<file path="src/rtl/imem_arbiter_pkg.sv">
// Shared types and constants for the instruction-memory arbiter.
// Holds the arbitration state enum, memory geometry and address decode helpers.
package imem_arbiter_pkg;

    typedef enum logic [1:0] {
        ST_IDLE = 2'd0,
        ST_RD   = 2'd1,
        ST_WR   = 2'd2
    } arb_state_e;

    localparam int unsigned MEM_DEPTH = 256;
    localparam int unsigned IDX_W     = 8;
    localparam logic [31:0] NOP_WORD  = 32'hE1A00000;

    // Only the low 1 KiB is backed by memory; bits [1:0] are a byte offset.
    function automatic logic addr_in_range(input logic [31:0] addr);
        return addr[31:IDX_W+2] == '0;
    endfunction

    function automatic logic [IDX_W-1:0] word_idx(input logic [31:0] addr);
        return addr[IDX_W+1:2];
    endfunction

endpackage

</file>
<file path="src/rtl/imem_arbiter_if.sv">
// Bundle of fetch, loader and memory-side signals around the arbiter.
// slave = arbiter side, master = fetch stage / boot loader / memory side.
interface imem_arbiter_if;
    import imem_arbiter_pkg::*;

    logic              fetch_req;
    logic [31:0]       fetch_addr;
    logic              fetch_gnt;
    logic              fetch_rvalid;
    logic [31:0]       fetch_rdata;
    logic              ld_req;
    logic [31:0]       ld_addr;
    logic [31:0]       ld_wdata;
    logic              ld_gnt;
    logic              ld_err;
    logic              mem_en;
    logic              mem_we;
    logic [IDX_W-1:0]  mem_addr;
    logic [31:0]       mem_wdata;
    logic [31:0]       mem_rdata;

    modport slave (
        input  fetch_req, fetch_addr, ld_req, ld_addr, ld_wdata, mem_rdata,
        output fetch_gnt, fetch_rvalid, fetch_rdata, ld_gnt, ld_err,
               mem_en, mem_we, mem_addr, mem_wdata
    );

    modport master (
        output fetch_req, fetch_addr, ld_req, ld_addr, ld_wdata, mem_rdata,
        input  fetch_gnt, fetch_rvalid, fetch_rdata, ld_gnt, ld_err,
               mem_en, mem_we, mem_addr, mem_wdata
    );

endinterface

</file>
<file path="src/rtl/imem_starve_cnt.sv">
// Counts consecutive loader wins over a pending fetch and flags when the
// fetch must be forced through on its next request.
module imem_starve_cnt #(
    parameter int unsigned LIMIT = 4
) (
    input  logic clk,
    input  logic rst,
    input  logic fetch_req,
    input  logic fetch_gnt,
    input  logic ld_gnt,
    output logic starve
);
    localparam int unsigned CNT_W = (LIMIT < 1) ? 1 : $clog2(LIMIT + 1);

    logic [CNT_W-1:0] cnt_q, cnt_d;

    // NOTE: default assignment first so every path drives cnt_d and no latch is inferred.
    always_comb begin
        cnt_d = cnt_q;
        if (!fetch_req || fetch_gnt) begin
            cnt_d = '0;
        end else if (ld_gnt) begin
            cnt_d = cnt_q + CNT_W'(1);
        end
    end

    // NOTE: sequential state uses non-blocking assignments only.
    always_ff @(posedge clk) begin
        if (rst) begin
            cnt_q <= '0;
        end else begin
            cnt_q <= cnt_d;
        end
    end

    assign starve = (cnt_q >= CNT_W'(LIMIT));

endmodule

</file>
<file path="src/rtl/imem_arbiter.sv">
// Arbitrates a fetch stage and a boot loader onto one 256x32 synchronous memory.
// Loader port and starvation guard exist only when IMEM_LOADER_EN is defined.
module imem_arbiter #(
    parameter int unsigned STARVE_LIMIT = 4,
    parameter logic [31:0] NOP_WORD     = imem_arbiter_pkg::NOP_WORD
) (
    input  logic           clk,
    input  logic           rst,
    imem_arbiter_if.slave  bus
);
    import imem_arbiter_pkg::*;

    logic        ld_req;
    logic [31:0] ld_addr;
    logic [31:0] ld_wdata;
    logic        starve;
    logic        fetch_gnt;
    logic        ld_gnt;
    logic        fetch_ok;
    logic        ld_ok;

    arb_state_e  state_q, state_d;
    logic        rd_nop_q, rd_nop_d;
    logic        ld_err_q, ld_err_d;

`ifdef IMEM_LOADER_EN
    assign ld_req   = bus.ld_req;
    assign ld_addr  = bus.ld_addr;
    assign ld_wdata = bus.ld_wdata;
`else
    // Loader tied off; the counter below then never advances and folds away.
    logic unused_ld;
    assign unused_ld = ^{bus.ld_req, bus.ld_addr, bus.ld_wdata};
    assign ld_req    = 1'b0;
    assign ld_addr   = '0;
    assign ld_wdata  = '0;
`endif

    imem_starve_cnt #(
        .LIMIT     (STARVE_LIMIT)
    ) u_starve_cnt (
        .clk       (clk),
        .rst       (rst),
        .fetch_req (bus.fetch_req),
        .fetch_gnt (fetch_gnt),
        .ld_gnt    (ld_gnt),
        .starve    (starve)
    );

    always_comb begin
        fetch_gnt = !rst && bus.fetch_req && (!ld_req || starve);
        ld_gnt    = !rst && ld_req && !fetch_gnt;
        fetch_ok  = addr_in_range(bus.fetch_addr);
        ld_ok     = addr_in_range(ld_addr);

        if (fetch_gnt) begin
            state_d = ST_RD;
        end else if (ld_gnt) begin
            state_d = ST_WR;
        end else begin
            state_d = ST_IDLE;
        end
        rd_nop_d = fetch_gnt && !fetch_ok;
        ld_err_d = ld_gnt && !ld_ok;
    end

    always_ff @(posedge clk) begin
        if (rst) begin
            state_q  <= ST_IDLE;
            rd_nop_q <= 1'b0;
            ld_err_q <= 1'b0;
        end else begin
            state_q  <= state_d;
            rd_nop_q <= rd_nop_d;
            ld_err_q <= ld_err_d;
        end
    end

    assign bus.fetch_gnt    = fetch_gnt;
    assign bus.ld_gnt       = ld_gnt;
    assign bus.mem_en       = (fetch_gnt && fetch_ok) || (ld_gnt && ld_ok);
    assign bus.mem_we       = ld_gnt && ld_ok;
    assign bus.mem_addr     = ld_gnt ? word_idx(ld_addr) : word_idx(bus.fetch_addr);
    assign bus.mem_wdata    = ld_wdata;

    // Registered flags are masked by rst so the first reset cycle is already quiet.
    assign bus.fetch_rvalid = !rst && (state_q == ST_RD);
    assign bus.fetch_rdata  = !bus.fetch_rvalid ? '0 :
                              rd_nop_q          ? NOP_WORD : bus.mem_rdata;
    assign bus.ld_err       = !rst && ld_err_q;

endmodule

</file>
<file path="src/flat_wrapper.sv">
// flat-port wrapper written by rule: the top's interface ports become plain ports
module imem_arbiter_flat import imem_arbiter_pkg::*;
#(
    parameter int unsigned STARVE_LIMIT = 4,
    parameter logic [31:0] NOP_WORD     = imem_arbiter_pkg::NOP_WORD
)
  (clk, rst, bus_fetch_req, bus_fetch_addr, bus_ld_req, bus_ld_addr, bus_ld_wdata, bus_mem_rdata, bus_fetch_gnt, bus_fetch_rvalid, bus_fetch_rdata, bus_ld_gnt, bus_ld_err, bus_mem_en, bus_mem_we, bus_mem_addr, bus_mem_wdata);
  imem_arbiter_if bus_i ();
  input  logic clk;
  input  logic rst;
  input wire logic [$bits(bus_i.fetch_req)-1:0] bus_fetch_req;
  input wire logic [$bits(bus_i.fetch_addr)-1:0] bus_fetch_addr;
  input wire logic [$bits(bus_i.ld_req)-1:0] bus_ld_req;
  input wire logic [$bits(bus_i.ld_addr)-1:0] bus_ld_addr;
  input wire logic [$bits(bus_i.ld_wdata)-1:0] bus_ld_wdata;
  input wire logic [$bits(bus_i.mem_rdata)-1:0] bus_mem_rdata;
  output wire logic [$bits(bus_i.fetch_gnt)-1:0] bus_fetch_gnt;
  output wire logic [$bits(bus_i.fetch_rvalid)-1:0] bus_fetch_rvalid;
  output wire logic [$bits(bus_i.fetch_rdata)-1:0] bus_fetch_rdata;
  output wire logic [$bits(bus_i.ld_gnt)-1:0] bus_ld_gnt;
  output wire logic [$bits(bus_i.ld_err)-1:0] bus_ld_err;
  output wire logic [$bits(bus_i.mem_en)-1:0] bus_mem_en;
  output wire logic [$bits(bus_i.mem_we)-1:0] bus_mem_we;
  output wire logic [$bits(bus_i.mem_addr)-1:0] bus_mem_addr;
  output wire logic [$bits(bus_i.mem_wdata)-1:0] bus_mem_wdata;
  assign bus_i.fetch_req = bus_fetch_req;
  assign bus_i.fetch_addr = bus_fetch_addr;
  assign bus_i.ld_req = bus_ld_req;
  assign bus_i.ld_addr = bus_ld_addr;
  assign bus_i.ld_wdata = bus_ld_wdata;
  assign bus_i.mem_rdata = bus_mem_rdata;
  assign bus_fetch_gnt = bus_i.fetch_gnt;
  assign bus_fetch_rvalid = bus_i.fetch_rvalid;
  assign bus_fetch_rdata = bus_i.fetch_rdata;
  assign bus_ld_gnt = bus_i.ld_gnt;
  assign bus_ld_err = bus_i.ld_err;
  assign bus_mem_en = bus_i.mem_en;
  assign bus_mem_we = bus_i.mem_we;
  assign bus_mem_addr = bus_i.mem_addr;
  assign bus_mem_wdata = bus_i.mem_wdata;
  imem_arbiter #(.STARVE_LIMIT(STARVE_LIMIT), .NOP_WORD(NOP_WORD)) u_core (.clk(clk), .rst(rst), .bus(bus_i));
endmodule
</file>
<file path="config.mk">
export PLATFORM = ihp-sg13g2
export DESIGN_NAME = imem_arbiter_flat
export DESIGN_NICKNAME = d
export VERILOG_FILES = /design/src/rtl/imem_arbiter_pkg.sv /design/src/rtl/imem_arbiter_if.sv /design/src/rtl/imem_starve_cnt.sv /design/src/rtl/imem_arbiter.sv /design/src/flat_wrapper.sv
export SDC_FILE = /design/constraint.sdc
export NUM_CORES = 1
export LEC_CHECK = 0
export BUFFER_PORTS_ARGS = -buffer_cell sg13g2_buf_4
export CAP_MARGIN = 40
export CORE_MARGIN = 35
export CORE_UTILIZATION = 19
export DETAILED_ROUTE_END_ITERATION = 16
export GPL_TIMING_DRIVEN = 0
export PLACE_DENSITY = 0.91
export SLEW_MARGIN = 10
export SYNTH_ARGS = -nofsm -noshare
export SYNTH_HDL_FRONTEND = slang
export SYNTH_SLANG_ARGS = --single-unit
</file>
<file path="constraint.sdc">
create_clock -name clk -period 0.8 [get_ports clk]
set_input_delay 0.12 -clock clk [delete_from_list [all_inputs] [get_ports clk]]
set_output_delay 0.12 -clock clk [all_outputs]
set_load 0.02 [all_outputs]
</file>
### Yosys cells after proc, flatten, opt, wreduce, memory -nomap -nowiden

Index checks and enable logic that the tools add are counted.

| word-level totals | value |
|---|---|
| bits in registers | 3 |
| bits of input ports | 132 |
| output and inout port bits | 78 |
| logic and storage cells | 13 |

| cells by class | value |
|---|---|
| eq/ne operators | 1 |
| multiplexer cells | 3 |
| reduce and logical (&&, ||, !) cells | 7 |

Operators by type and width:

| kind | count |
|---|---|
| 2-to-1 mux 32 bit | 2 |
| zero test 22 bit | 1 |
| logical AND 1 bit | 4 |
| == test 2 x 1 -> 1 bit, second input constant | 1 |
| zero test 1 bit | 2 |
| 2-to-1 mux 1 bit | 1 |

### Logic depth before layout (Yosys ltp)

Gate-level depths: netlist of the first run.

| logic depth | value |
|---|---|
| depth in word-level cells | 3 |
| gate-level depth with buffers | 4 |
| mapped depth without buffers | 3 |

### Worst setup path after synthesis of the first run

OpenSTA, ideal clock, no wires.

| path | value |
|---|---|
| path type | input -> output |
| start point | input port rst |
| end point | output port bus_fetch_rdata[10] |
| arrival | 671 ps |
| required time | 680 ps |
| path slack | 9 ps |
| cell stages on the path | 4 |
| buffers on the path | 1 |
| cell sequence | nand2b_2 nor2_2 buf_8 and2_1 |

| between the ends | value |
|---|---|
| word-level cells in the longest chain between the ends | 3 |

Ends and longest elaborated chain:

| element | RTL line | text |
|---|---|---|
| from (decl) | flat_wrapper.sv:10 | `input logic rst;` |
| zero test 1 bit | imem_arbiter.sv:87 | `assign bus.fetch_rvalid = !rst && (state_q == ST_RD);` |
| logical AND 1 bit | imem_arbiter.sv:87 |  |
| 2-to-1 mux 32 bit | imem_arbiter.sv:88 | `assign bus.fetch_rdata = !bus.fetch_rvalid ? '0 :` |
| to (decl) | flat_wrapper.sv:19 | `output wire logic [$bits(bus_i.fetch_rdata)-1:0] bus_fetch_rdata;` |

No other way between the ends.

### Final worst setup path of the first run

| path | value |
|---|---|
| start point | register u_core.state_q[0] |
| end point | output port bus_fetch_rdata[19] |

| between the ends | value |
|---|---|
| word-level cells in the longest chain between the ends | 3 |

Ends and longest elaborated chain:

| element | RTL line | text |
|---|---|---|
| from (decl) | imem_arbiter.sv:22 | `arb_state_e state_q, state_d;` |
| from (signal assigned) | imem_arbiter.sv:73 | `state_q <= state_d;` |
| == test 2 x 1 -> 1 bit | imem_arbiter.sv:87 |  |
| logical AND 1 bit | imem_arbiter.sv:87 |  |
| 2-to-1 mux 32 bit | imem_arbiter.sv:88 |  |

No other way between the ends.

==> results.json, run 1 <==
{
  "taps": 0,
  "track_usage_pct": 5.58,
  "power.share.combinational_pct": 61.6,
  "final.setup.tns_ns": -4.29,
  "synth_cell_types": 15,
  "ir_worst_vdd_mv": 3.03,
  "final_nets": 382,
  "cts_tree": "built",
  "min_from": "bus_fetch_req",
  "drc": 0,
  "final-setup-viol-count": 33,
  "fin_util_pct": 70.4,
  "startpoint_type": "flop",
  "first_pass_iters": 3,
  "ys_seq_elements": 2,
  "crit_buf_inv": 3,
  "slowest_stage": "dfrbpq_1",
  "hold_depth": 3,
  "critical-path-max-stage-delay_ns": 0.17,
  "antenna_found_initial": 0,
  "setup_ws_ns": -0.181,
  "powerDensity_nw_per_um2": 262,
  "cp.required_ns": 0.68,
  "cts_hold_buffers": 0,
  "drive_above_1_share_pct": 49.2,
  "drv_fanout": 0,
  "min_period_ns": 0.981,
  "synthFlopType": "dfrbpq_1",
  "crit_type": "reg2out",
  "routedWlPerCell_um": 35.8,
  "fmax_mhz": 1020,
  "num_io_pins": 210,
  "p_seq_share_pct": 17.3,
  "violations": "setup timing",
  "synth_commonest_cells": "buf_1, and2_1, nor2_1, nor4_1, inv_1",
  "row_count": 17,
  "synth.largest_area_cell": "buf_1",
  "cp_cell_sequence": "nand2b_2, nor2_2, buf_8, buf_2, and2_1, buf_8",
  "syn_to_final_growth_pct": 235,
  "dieArea_um2": 19800,
  "core_um2": 4530,
  "grt_max_degree": 9,
  "diodes": 0,
  "grt_pass1_vias": 962,
  "chipHeight_um": 141,
  "synth_area_um2": 953,
  "intPower_mw": 0.573,
  "switchingPower_mw": 0.262,
  "synth-seq-area-share_pct": 10.3,
  "cts_num_sinks": 2,
  "clock_path_buffers": 2,
  "hold_viol_final": 0,
  "hold_class": "in2reg",
  "cts-root-buf": "buf_4",
  "status": "finished, violations left",
  "path_delay_family": "simple AND/OR/NAND/NOR gates",
  "place.gp.congestion": 0.608,
  "dp_hpwl_mm": 7.79,
  "routed_via_density": 3.73,
  "cp_common_cell": "buf_8",
  "path_clk_slew_ns": 0.02,
  "yosysMostFrequentCell": "buf_1",
  "synth_top_area_share_pct": 32.8,
  "holdPathEnd": "u_core.state_q[0]$_SDFF_PP0_",
  "wl_mm": 8.89,
  "yosysWarnings": 1,
  "crit_fanout": 3,
  "swShare_pct": 31.4,
  "synthTopCellsByArea": "buf_1, and2_1, dfrbpq_1, nor2_1, nor4_1",
  "dpl_cell_area_um2": 2660,
  "io_buffers": 99,
  "rsz0062_at_grt": "true",
  "arrival_ns": 0.86,
  "cts_buffers": 3,
  "die_x_um": 141,
  "period_share_pct": 123,
  "drv_slew": 0,
  "slew-limit-headroom_pct": 95.3,
  "grt_pass1_wl_mm": 10.8,
  "pre_cts_ws_ns": -0.359,
  "grt-ovfl-total": 0,
  "ant_nets": 0,
  "worstMarginPinSlew_ns": 0.118,
  "cellLeakagePower_nw": 134,
  "route.vias.total": 926,
  "stdcell_area_um2": 3190,
  "h-tree-depth": 1,
  "avgSynthCellArea_um2": 9.25,
  "end_kind": "output port",
  "netlist_instances": 103,
  "power_mw": 0.835,
  "drt_iter0_drc": 36,
  "cap_violations": 0,
  "power_frac_clock_pct": 21.0,
  "initial_core_util_pct": 21.0,
  "fillerInstances": 209
}
cells by family (layout without fill, tap and decap cells):
logic type,after synthesis,count (layout),share of synthesized area (%)
simple gates,50,50,47.8
buf+inv,48,158,39.4
other cells,2,37,1.52
flops,2,2,10.3
compound gates,1,1,0.952
power by group through the flow:
stage / registers [mW] / logic, mW / clock network (mW)
after floorplan: 0.144 / 0.186 / 0
after global placement: 0.145 / 0.416 / 0
after detailed placement: 0.145 / 0.423 / 0
after CTS: 0.145 / 0.474 / 0.178
after global routing: 0.145 / 0.549 / 0.188
final: 0.145 / 0.515 / 0.176
sequential cells by signal (all words and copies together), names as in the netlist:
signal           count
u_core.rd_nop_q      1
u_core.state_q       1
through the flow:
stage | cells | hold slack [ns]
2_1_floorplan | 138 | 0.227
3_3_place_gp | 237 | 0.302
3_5_place_dp | 239 | 0.300
4_1_cts | 247 | 0.145
5_1_grt | 248 | 0.162
6_report | 248 | 0.149
cell type report:
cell class / count / area (µm²) / area share (%)
Clock buffer: 3 / 43.5 / 1.36
Inverter: 3 / 16.3 / 0.512
Tie cell: 37 / 269 / 8.41
Buffer: 45 / 359 / 11.3
Sequential cell: 2 / 99.8 / 3.13
Multi-Input combinational cell: 51 / 530 / 16.6
Timing Repair Buffer: 107 / 1870 / 58.7
cell usage in the layout (no fill, tap or decap):
cell type	netlist	layout
buf_4	0	71
buf_1	43	45
tielo	1	35
buf_8	2	34
and2_1	27	25
nor2_1	13	11
nor4_2	0	5
inv_1	3	3
nor2_2	1	3
buf_2	0	3
and2_2	0	2
buf_16	0	2
tiehi	1	2
nand2b_2	1	1
nand2b_1	1	1
and4_1	1	1
and3_1	1	1
a21oi_1	1	1
dfrbpq_2	0	1
dfrbpq_1	2	1
worst max path at each step:
stage	start	to	depth (start not counted)
after floorplan	rst	bus_fetch_rdata[10]	4
after global placement	rst	bus_fetch_rdata[9]	6
after detailed placement	rst	bus_fetch_rdata[25]	7
after CTS	u_core.state_q[0]$_SDFF_PP0_	bus_fetch_rdata[25]	6
after global routing	u_core.state_q[0]$_SDFF_PP0_	bus_fetch_rdata[19]	6
final	u_core.state_q[0]$_SDFF_PP0_	bus_fetch_rdata[19]	6
per-layer routing:
metal   wire, µm  track usage [%]  part of all wire (%)  vias up
Metal1         -                -                     -      530
Metal2      4550             12.7                    51      396
Metal3      4340             9.90                    49        0
Metal4         0                0                     0        0
Metal5         0                0                     0        -
timing repair:
action	in CTS	in global routing
gates resized for setup	41	14
setup buffers	5	1
pin swaps	27	8
endpoints found under the setup margin	27	34
cloned	0	0
(Power assumes the default switching activity.)
==> inputs of run 2 (changes only) <==
--- a/config.mk
+++ b/config.mk
@@ -5,13 +5,14 @@
 export SDC_FILE = /design/constraint.sdc
 export NUM_CORES = 1
 export LEC_CHECK = 0
+export ABC_AREA = 1
 export BUFFER_PORTS_ARGS = -buffer_cell sg13g2_buf_4
-export CAP_MARGIN = 40
 export CORE_MARGIN = 35
-export CORE_UTILIZATION = 19
+export CORE_UTILIZATION = 22
+export CTS_CLUSTER_DIAMETER = 40
 export DETAILED_ROUTE_END_ITERATION = 16
 export GPL_TIMING_DRIVEN = 0
-export PLACE_DENSITY = 0.91
+export PLACE_DENSITY = 0.93
 export SLEW_MARGIN = 10
 export SYNTH_ARGS = -nofsm -noshare
 export SYNTH_HDL_FRONTEND = slang
==> run 2 against run 1 <==
Effect of this change:
- the run still ends with setup timing unresolved
- sequential share of layout area decreased by 0.19 points
- die area increased by 0.67%
- critical path depth increased by 1
- wire length increased by 1.1%
- sequential cell count unchanged
- area after synthesis increased by 17%
- power increased by 5.7%
- combinational power increased by 10%
- worst hold slack improved by 0.0011 ns
- largest cell class unchanged
==> results.json, run 2 <==
{
  "status": "finished, violations left",
  "violations": "setup timing",
  "stdcell_area_um2": 3330,
  "grt_pass1_wl_mm": 11.2,
  "synth_area_um2": 1120,
  "power_mw": 0.883,
  "setup_ws_ns": -0.175,
  "slowest_stage": "dfrbpq_1",
  "cts_tree": "built",
  "drv_fanout": 0,
  "min_from": "bus_fetch_req",
  "fmax_mhz": 1030,
  "ant_nets": 0,
  "synth_top_area_share_pct": 27.9,
  "fillerInstances": 235,
  "hold_viol_final": 0,
  "antenna_found_initial": 0,
  "die_x_um": 141,
  "grt_pass1_vias": 1020,
  "drive_above_1_share_pct": 56.2,
  "clock_path_buffers": 2,
  "holdPathEnd": "u_core.state_q[0]$_SDFF_PP0_",
  "taps": 0,
  "final_common_cell": "buf_4",
  "netlist_instances": 119,
  "place.gp.congestion": 0.624,
  "rsz0062_at_grt": "true",
  "diodes": 0,
  "cts-root-buf": "buf_4",
  "synthTopCellsByArea": "buf_1, nor2b_2, nor2_1, dfrbpq_1, nor2b_1",
  "end_kind": "output port",
  "cts_num_sinks": 2,
  "initial_core_util_pct": 23.1,
  "dpl_cell_area_um2": 2820,
  "startpoint_type": "flop",
  "hold_depth": 3,
  "hold_class": "in2reg",
  "syn_to_final_growth_pct": 198,
  "final-seq-area_um2": 98.0,
  "final_cell_mix": "buf_4, buf_1, tielo",
  "drv_slew": 0,
  "cts_hold_buffers": 0,
  "h-tree-depth": 1,
  "chipHeight_um": 141,
  "worstSetupStartpoint": "u_core.state_q[0]$_SDFF_PP0_",
  "first_pass_iters": 3,
  "cp.required_ns": 0.68,
  "drc": 0,
  "synth_cell_types": 15,
  "ys_seq_elements": 2,
  "pre_cts_ws_ns": -0.315,
  "yosysWarnings": 1,
  "fin_cells": 267,
  "io_buffers": 99,
  "slew-limit-headroom_pct": 96.3,
  "yosysMostFrequentCell": "buf_1",
  "core_um2": 4830,
  "num_io_pins": 210,
  "period_share_pct": 122,
  "arrival_ns": 0.85,
  "cellLeakagePower_nw": 140,
  "multi_input_comb_area_um2": 628,
  "dieArea_um2": 20000,
  "ir_worst_vdd_mv": 3.46,
  "synth-seq-area-share_pct": 8.77,
  "min_period_ns": 0.975,
  "synth.largest_area_cell": "buf_1",
  "row_count": 18,
  "drt_iter0_drc": 32,
  "route.vias.total": 980,
  "synthFlopType": "dfrbpq_1",
  "powerDensity_nw_per_um2": 265,
  "grt-ovfl-total": 0,
  "path_clk_slew_ns": 0.02,
  "post-place-cells": 255,
  "routed_via_density": 3.67,
  "reg_top3": "u_core.rd_nop_q: 1 flops, u_core.state_q: 1 flops",
  "crit_fanout": 8,
  "cap_violations": 0,
  "dp_hpwl_mm": 7.93,
  "track_usage_pct": 5.71,
  "cp_cell_sequence": "nand2_2, inv_4, nand2_2, buf_8, buf_16, nor2b_2, buf_8",
  "final-setup-viol-count": 32,
  "critical-path-max-stage-delay_ns": 0.17,
  "wl_mm": 8.98,
  "cts_buffers": 3,
  "crit_type": "reg2out",
  "avgSynthCellArea_um2": 9.39,
  "final_nets": 401,
  "routedWlPerCell_um": 33.6,
  "worstMarginPinSlew_ns": 0.0921,
  "synth_commonest_cells": "buf_1, nor2b_2, nor2_1, nor2b_1, inv_1",
  "grt_max_degree": 9
}
## run 2: changes by cell type after synthesis, moves of 2 or more
cell,before,now
nand2_1,0,7
inv_4,0,2
nand2_2,0,2
inv_1,3,8
a21oi_1,1,6
and2_1,27,0
nor4_1,5,0
nor2b_1,0,9
nor2b_2,0,20
## run 2: logic make-up (layout without fill, tap and decap cells)
| family | after synthesis | in the layout | share of synthesized area (%) |
|---|---|---|---|
| AO/OA/AOI/OAI | 6 | 6 | 4.87 |
| buffers and inverters | 56 | 169 | 38.6 |
| flip-flops | 2 | 2 | 8.77 |
| other | 2 | 37 | 1.30 |
| AND/OR/NAND/NOR | 53 | 53 | 46.4 |
## run 2: metal layers
layer	wire length (µm)	vias up	GRT usage, %
Metal4	1	0	0
Metal2	4770	409	13.8
Metal3	4210	2	9.50
Metal1	-	569	-
Metal5	0	-	0
## run 2: layout make-up
class,count,share of cell area (%)
tie,37,8.05
multi-input combinational,59,18.8
clock buffer,3,1.31
buffer,45,10.8
timing repair buffer,110,55.9
inverter,11,2.18
sequential,2,2.94
## run 2: power by group
group	switching, mW	internal (mW)
registers	0.00115	0.140
clock network	0.0382	0.136
logic	0.231	0.336
## run 2: worst max path at each step
stage / to / slack (ns) / depth (start not counted)
2_1_floorplan: bus_fetch_rdata[10] / 0.03 / 5
3_3_place_gp: bus_fetch_rdata[17] / -0.1 / 8
6_report: bus_fetch_rdata[13] / -0.17 / 7
4_1_cts: bus_fetch_rdata[0] / -0.18 / 6
5_1_grt: bus_fetch_rdata[12] / -0.24 / 7
3_5_place_dp: bus_fetch_rdata[22] / -0.32 / 9
## run 2: worst max-delay path: cells and delay by family (launching register included)
| kind | cells | cell delay [ns] |
|---|---|---|
| and+or+nand+nor | 3 | 0.23 |
| DFF | 1 | 0.17 |
| buffers and inverters | 4 | 0.31 |
## run 2: stage by stage
stage | hold slack (ns) | utilization [%] | setup TNS (ns)
final | 0.150 | 69.0 | -4.44
after global routing | 0.167 | 69.0 | -6.41
after CTS | 0.153 | 66.3 | -4.61
after detailed placement | 0.308 | 58.4 | -5.52
after global placement | 0.301 | 58.1 | -2.00
after floorplan | 0.226 | - | 0
## run 2: timing repair
item	CTS	global route
gates resized for setup	34	19
endpoints found under the hold margin	0	0
cloned	0	0
setup buffers	6	3
pin swaps	1	10
setup endpoints to repair	28	33
